===== config.mk =====
export PLATFORM = ihp-sg13g2
export DESIGN_NAME = d_array
export DESIGN_NICKNAME = d
export VERILOG_FILES = /design/src/rtl/d_array.sv
export SDC_FILE = /design/constraint.sdc
export NUM_CORES = 1
export LEC_CHECK = 0
export BUFFER_PORTS_ARGS = -buffer_cell sg13g2_buf_2
export CAP_MARGIN = 10
export CORE_AREA = 17 17 80 83
export DETAILED_ROUTE_END_ITERATION = 8
export DIE_AREA = 0 0 97 100
export GPL_TIMING_DRIVEN = 1
export MAX_ROUTING_LAYER = Metal4
export SYNTH_ARGS = -nofsm -noshare
export SYNTH_HDL_FRONTEND = slang
export SYNTH_SLANG_ARGS = --single-unit
export TNS_END_PERCENT = 5

===== constraint.sdc =====
create_clock -name clk -period 0.9 [get_ports clk]
set_clock_uncertainty 0.15 [all_clocks]
set_input_delay 0.09 -clock clk [delete_from_list [all_inputs] [get_ports clk]]
set_output_delay 0.09 -clock clk [all_outputs]
set_load 0.005 [all_outputs]

===== src/rtl/d_array.sv =====
// Five-stage serial D flip-flop chain used as a delay line and token shifter.
// Defining D_ARRAY_RING_EN closes the chain into a ring, so stage 5 feeds back into stage 1.
module d_array #(
  parameter logic [4:0] RESET_VAL = 5'b00000
) (
  input  logic clk,
  input  logic reset,
  input  logic start,
  output logic q1,
  output logic q2,
  output logic q3,
  output logic q4,
  output logic q5
);

  localparam int STAGES = 5;

  // Bit 0 of chain_p0 is stage 1 (q1) and bit STAGES-1 is the last stage (q5).
  logic [STAGES-1:0] chain_p0;
  logic              feed;

`ifdef D_ARRAY_RING_EN
  assign feed = start | chain_p0[STAGES-1];
`else
  assign feed = start;
`endif

  always_ff @(posedge clk) begin
    if (reset) begin
      chain_p0 <= RESET_VAL;
    end else begin
      chain_p0 <= {chain_p0[STAGES-2:0], feed};
    end
  end

  assign q1 = chain_p0[0];
  assign q2 = chain_p0[1];
  assign q3 = chain_p0[2];
  assign q4 = chain_p0[3];
  assign q5 = chain_p0[4];

endmodule


## After elaboration in Yosys (flattened, before gate mapping)

Index checks and enable logic that the tools add are counted.

| word-level totals | value |
|---|---|
| logic and storage cells | 1 |
| input bits | 3 |
| flip-flop bits (word level) | 5 |
| output and inout bits | 5 |

## Depth between registers and ports, before layout

Gate-level depths: netlist of run 1.

| logic depth | value |
|---|---|
| word-level depth | 0 |
| mapped depth | 1 |
| mapped depth without buffers | 1 |

## Worst setup path before layout of run 1

Ideal clock, no wire load.

| timing path | value |
|---|---|
| path kind | register -> register |
| start point | reg chain_p0[0] |
| end point | reg chain_p0[1] |
| period minus slack after synthesis | 519 ps |
| cell stages (with the launch flop) | 2 |
| path buffers | 0 |
| path slack | 381 ps |
| required time | 631 ps |
| arrival time | 250 ps |
| setup time | 119 ps |
| path through | dfrbpq_1 > nor2b_1 |

RTL lines:

| element | line | RTL |
|---|---|---|
| start: declaration | 19 | `logic [STAGES-1:0] chain_p0;` |
| start signal: assignment | 32 | `chain_p0 <= {chain_p0[STAGES-2:0], feed};` |

No word-level cell between the ends.

## Worst setup path in the final report of run 1

| timing path | value |
|---|---|
| start point | in reset |
| end point | reg chain_p0[4] |

RTL lines:

| element | line | RTL |
|---|---|---|
| start: declaration | 7 | `input logic reset,` |

No word-level cell between the ends.

==> impl_metrics.yaml, run 1 <==
global_route:
  grt_max_degree: 6
  antenna_found_initial: 0
  grt_first_pass_wirelength_um: 741
  grt_overflow: 0
  grt_pass1_vias: 120
  grt_use_total_pct: 1.28
flow_run:
  drv_cap: 0
routing:
  totalWireLength_um: 531
  detail-route-antenna-nets: 0
  wl_per_cell_um: 19.0
  drt_first_pass_iters: 2
  drc_errors: 0
  drtIter0Drc: 4
  viasPerCell: 3.86
  vias: 108
finish:
  area_growth_pct: 53.0
  drive_gt1_share_pct: 35.7
  layout_common_cells: "10 x buf_2, 5 x nor2b_1, 5 x dfrbpq_1, 5 x tiehi, 2 x dlygate4sd3_1"
  final_common_cell: "buf_2"
  diodes: 0
  largest_register_ff_count: 5
  fin_nets: 32
  reg_top3: "chain_p0 (5)"
  max_flop_register: "chain_p0"
power:
  pwr-share-seq_pct: 67.7
  vdd_drop_max_mv: 0.727
  total_power_mw: 0.456
  leakage_nw: 209
  switching_share_pct: 14.7
  power_frac_clock_pct: 27.8
  power_frac_comb_pct: 4.5
  power.internal_mw: 0.389
  switchingPower_mw: 0.0670
  power.density_nw_per_um2: 1000
floorplanning:
  die_area_um2: 9700
  rows: 16
  start_util_pct: 7.88
  taps: 0
  core_um2: 3770
  die_h_um: 100
  pin_count: 8
  fp.dieW_um: 97
synthesis:
  synth_compound_area_share_pct: 0
  synthCells: 11
  synthTopCellsByArea: "dfrbpq_1 82%, nor2b_1 15%, tiehi 2.4%"
  synth_top_cell_area_share_pct: 82.3
  synthMuxAreaShare_pct: 0
  yosysTopAreaCell: "dfrbpq_1"
  syn-cell-area_um2: 298
  avgSynthCellArea_um2: 27.1
  ys_seq_elements: 5
  synth.distinct_cells: 3
  synth_warnings: 1
  synth_comb_area_leader: "simple AND/OR/NAND/NOR gates"
  synth-seq-area-share_pct: 82.3
  synth-xor-area-share_pct: 0
  synth-simple-area-share_pct: 15.2
worst_setup_path:
  crit_buf_inv: 2
  cp_top_family: "buffers and inverters"
  cp-start-kind: "input pin"
  critPathRequiredTime_ns: 0.77
  critPathMaxStageDelay_ns: 0.36
  crit_path_end_kind: "flip-flop"
  crit_slowest_cell: "dlygate4sd3_1"
  ff2ff_setup_slack_ns: 0.35
  arrival_ns: 0.60
  cp_cell_sequence: "dlygate4sd3_1, buf_2, nor2b_1"
  crit_fanout: 5
  path_class: "in -> reg"
timing:
  rsz0062_at_grt: "no"
  drv_fanout: 0
  setup_tns_ns: 0
  fmax_mhz: 1380
  finalCritPeriodShare_pct: 80.6
  timing.hold.ws_ns: 0.125
  finalHoldViolations: 0
  worstMarginPinSlew_ns: 0.0533
  finalSetupViolCount: 0
  slew_headroom_pct: 97.9
  min_period_ns: 0.725
  report.final.slew_viol_count: 0
clock_network:
  post-cts-setup-buffers: 0
  h-tree-depth: 1
  clock_sinks: 5
  cts_resized: 0
  root_buffer: "buf_2"
  clock_path_buffers: 2
  path_clk_slew_ns: 0.04
  cts_tree: "built"
  clk_latency_ns: 0.14
  cts_buffers: 3
placed_design:
  port-buffer-count: 7
  place.gp.congestion: 0.579
status:
  status: "finished clean"
worst_hold_path:
  min_path_type: "reg -> reg"
[power by group through the flow]
stage | Combinational (mW) | Sequential [mW] | Clock (mW)
after floorplan | 0.00556 | 0.312 | 0
after global placement | 0.0148 | 0.312 | 0
after detailed placement | 0.0150 | 0.312 | 0
after CTS | 0.0205 | 0.309 | 0.132
after global routing | 0.0222 | 0.308 | 0.144
final | 0.0206 | 0.309 | 0.127
[worst paths after layout]
kind / from / end / cells after the start
max: reset / chain_p0[4]$_SDFF_PP0_ / 3
max reg2reg: chain_p0[0]$_SDFF_PP0_ / chain_p0[1]$_SDFF_PP0_ / 1
min reg2reg: chain_p0[1]$_SDFF_PP0_ / chain_p0[2]$_SDFF_PP0_ / 1
min: chain_p0[1]$_SDFF_PP0_ / chain_p0[2]$_SDFF_PP0_ / 1
[logic make-up after synthesis]
logic type       count (synthesis)
flip-flops                       5
other                            1
AND/OR/NAND/NOR                  5
[layout make-up]
type                       count  area (um2)
timing repair buffer           9        96.2
clock buffer                   3        27.2
sequential                     5         245
tie                            5        36.3
fill                         279        3320
clock inverter                 1        5.44
multi-input combinational      5        45.4
[what timing repair did]
item / 4_1_cts / 5_1_grt
hold buffers: 2 / 0
setup endpoints to repair: 0 / 0
endpoints found under the hold margin: 5 / 0
[Yosys cell counts]
library cell,count
dfrbpq_1,5
nor2b_1,5
tiehi,1
[routing by layer]
| metal | vias up | track usage (%) | wire, um |
|---|---|---|---|
| Metal5 | - | - | 0 |
| Metal4 | 0 | 0 | 0 |
| Metal3 | 0 | 2.28 | 360 |
| Metal2 | 43 | 1.17 | 171 |
| Metal1 | 65 | - | - |
[through the flow]
| stage | setup slack (ns) | std cells | area (um2) | util (%) |
|---|---|---|---|---|
| after floorplan | 0.381 | 15 | 327 | - |
| after global placement | 0.363 | 22 | 390 | 10.3 |
| after detailed placement | 0.357 | 22 | 390 | 10.3 |
| after CTS | 0.174 | 28 | 455 | 12.1 |
| after global routing | 0.154 | 28 | 455 | 12.1 |
| final | 0.175 | 28 | 455 | 12.1 |
No activity file was read; power rests on OpenSTA's default activity.
==> run 2: changes to the inputs <==
==> constraint.sdc (replaced) <==
create_clock -name clk -period 0.8 [get_ports clk]
set_clock_uncertainty 0.15 [all_clocks]
set_input_delay 0.08 -clock clk [delete_from_list [all_inputs] [get_ports clk]]
set_output_delay 0.08 -clock clk [all_outputs]
set_load 0.005 [all_outputs]
==> run 2 against run 1 <==
Net effect: register-to-register slack worse by 0.10 ns; core utilization unchanged; critical path depth stayed put; combinational power grew 12%; first-iteration DRC count increased by 100%; wire length up 2.3%; largest power group unchanged; sequential share of layout area is the same; sequential power rose by 12%.
==> impl_metrics.yaml, run 2 (synthesized netlist as in run 1, its figures left out) <==
global_route:
  grt_overflow: 0
  antenna_found_initial: 0
  grt_max_degree: 6
  grt_pass1_vias: 129
  grt_use_total_pct: 1.39
  grt_first_pass_wirelength_um: 842
floorplanning:
  pin_count: 8
  die_area_um2: 9700
  fp.dieW_um: 97
  taps: 0
  rows: 16
  die_h_um: 100
  core_um2: 3770
  start_util_pct: 7.88
worst_setup_path:
  rr_worst_depth: 1
  critPathRequiredTime_ns: 0.67
  ff2ff_setup_slack_ns: 0.25
  arrival_ns: 0.59
  path_class: "in -> reg"
  reg2reg_from: "chain_p0[0]$_SDFF_PP0_"
  crit_fanout: 5
  rr_endpoint: "chain_p0[1]$_SDFF_PP0_"
  critPathMaxStageDelay_ns: 0.36
  cp-start-kind: "input pin"
  crit_path_end_kind: "flip-flop"
  crit_slowest_cell: "dlygate4sd3_1"
  cp_cell_sequence: "dlygate4sd3_1, buf_2, nor2b_1"
timing:
  min_period_ns: 0.727
  worstMarginPinSlew_ns: 0.0547
  fmax_mhz: 1380
  finalCritPeriodShare_pct: 90.9
  rsz0062_at_grt: "no"
  drv_fanout: 0
  setup_tns_ns: 0
  slew_headroom_pct: 97.8
  report.final.slew_viol_count: 0
  finalHoldViolations: 0
  finalSetupViolCount: 0
clock_network:
  root_buffer: "buf_2"
  h-tree-depth: 1
  path_clk_slew_ns: 0.04
  clock_sinks: 5
  clock_path_buffers: 2
  cts_tree: "built"
  clk_latency_ns: 0.14
  cts_buffers: 3
finish:
  max_flop_register: "chain_p0"
  drive_gt1_share_pct: 35.7
  fillers: 286
  layout_common_cells: "10 x buf_2, 5 x nor2b_1, 5 x dfrbpq_1, 5 x tiehi, 2 x dlygate4sd3_1"
  reg_top3: "chain_p0 (5)"
  diodes: 0
  area_growth_pct: 53.0
  final_common_cell: "buf_2"
  largest_register_ff_count: 5
  fin_nets: 32
  finalInstanceArea_um2: 455
worst_hold_path:
  worst_hold_path.num_cells: 1
  min_path_type: "reg -> reg"
  hp-start: "chain_p0[1]$_SDFF_PP0_"
  holdPathEnd: "chain_p0[2]$_SDFF_PP0_"
routing:
  viasPerCell: 4.14
  drc_errors: 0
  wl_per_cell_um: 19.4
  dr_wl_metal4_um: 0
  top_layer: "Metal3"
  vias: 116
  detail-route-antenna-nets: 0
  drt_first_pass_iters: 2
  drtIter0Drc: 8
  wl_metal2_um: 183
  wl_metal3_um: 360
  totalWireLength_um: 543
flow_run:
  drv_cap: 0
status:
  status: "finished clean"
placed_design:
  place.gp.congestion: 0.579
  placed_area_um2: 390
  port-buffer-count: 7
power:
  vdd_drop_max_mv: 1.52
  power.density_nw_per_um2: 1120
  leakage_nw: 208
[run 2: cell counts in the layout (fill, tap and decap cells not counted)]
No cell type changed its count.
[run 2: worst max-delay path by stage]
stage / slack (ns) / cells after the start / endpoint / from
after global routing: 0.03 / 3 / chain_p0[4]$_SDFF_PP0_ / reset
after floorplan: 0.28 / 1 / chain_p0[1]$_SDFF_PP0_ / chain_p0[0]$_SDFF_PP0_
final: 0.07 / 3 / chain_p0[4]$_SDFF_PP0_ / reset
after global placement: 0.28 / 1 / chain_p0[4]$_SDFF_PP0_ / chain_p0[3]$_SDFF_PP0_
after detailed placement: 0.25 / 1 / chain_p0[1]$_SDFF_PP0_ / chain_p0[0]$_SDFF_PP0_
after CTS: 0.06 / 3 / chain_p0[4]$_SDFF_PP0_ / reset
[run 2: power breakdown]
part / switching, mW / internal [mW] / total [mW]
combinational: 0.00856 / 0.0146 / 0.0231
clock: 0.0624 / 0.0772 / 0.140
sequential: 0.00201 / 0.345 / 0.347
total: 0.0729 / 0.437 / 0.510
[run 2: final cells by class]
class	instances	area [um2]	share of cell area, %
repair buffers	9	96.2	21.1
clock buffers	3	27.2	5.98
tie cells	5	36.3	7.97
flip-flops and latches	5	245	53.8
multi-input cells	5	45.4	9.96
clock inverters	1	5.44	1.20
[run 2: critical path, delay by kind of cell]
family                 cells  cell delay (ns)
and+or+nand+nor            1             0.06
buffers and inverters      2             0.46
[run 2: timing repair]
action | CTS | global route
hold buffers | 2 | 0
resized for setup | 0 | 0
hold endpoints to repair | 5 | 0
setup buffers | 0 | 0
[run 2: per-stage QoR]
stage	hold WS [ns]	worst slack, ns	instances	util (%)	power [mW]
after global placement	0.0778	0.278	22	10.3	0.368
final	0.127	0.0728	28	12.1	0.510
after global routing	0.140	0.0279	28	12.1	0.532
after floorplan	-0.0172	0.281	15	-	0.357
after CTS	0.132	0.0629	28	12.1	0.515
after detailed placement	0.0841	0.252	22	10.3	0.368
[run 2: metal layers]
layer	vias up	track usage [%]
Metal4	0	0
Metal2	51	1.49
Metal3	0	2.32
Metal5	-	-
Metal1	65	-
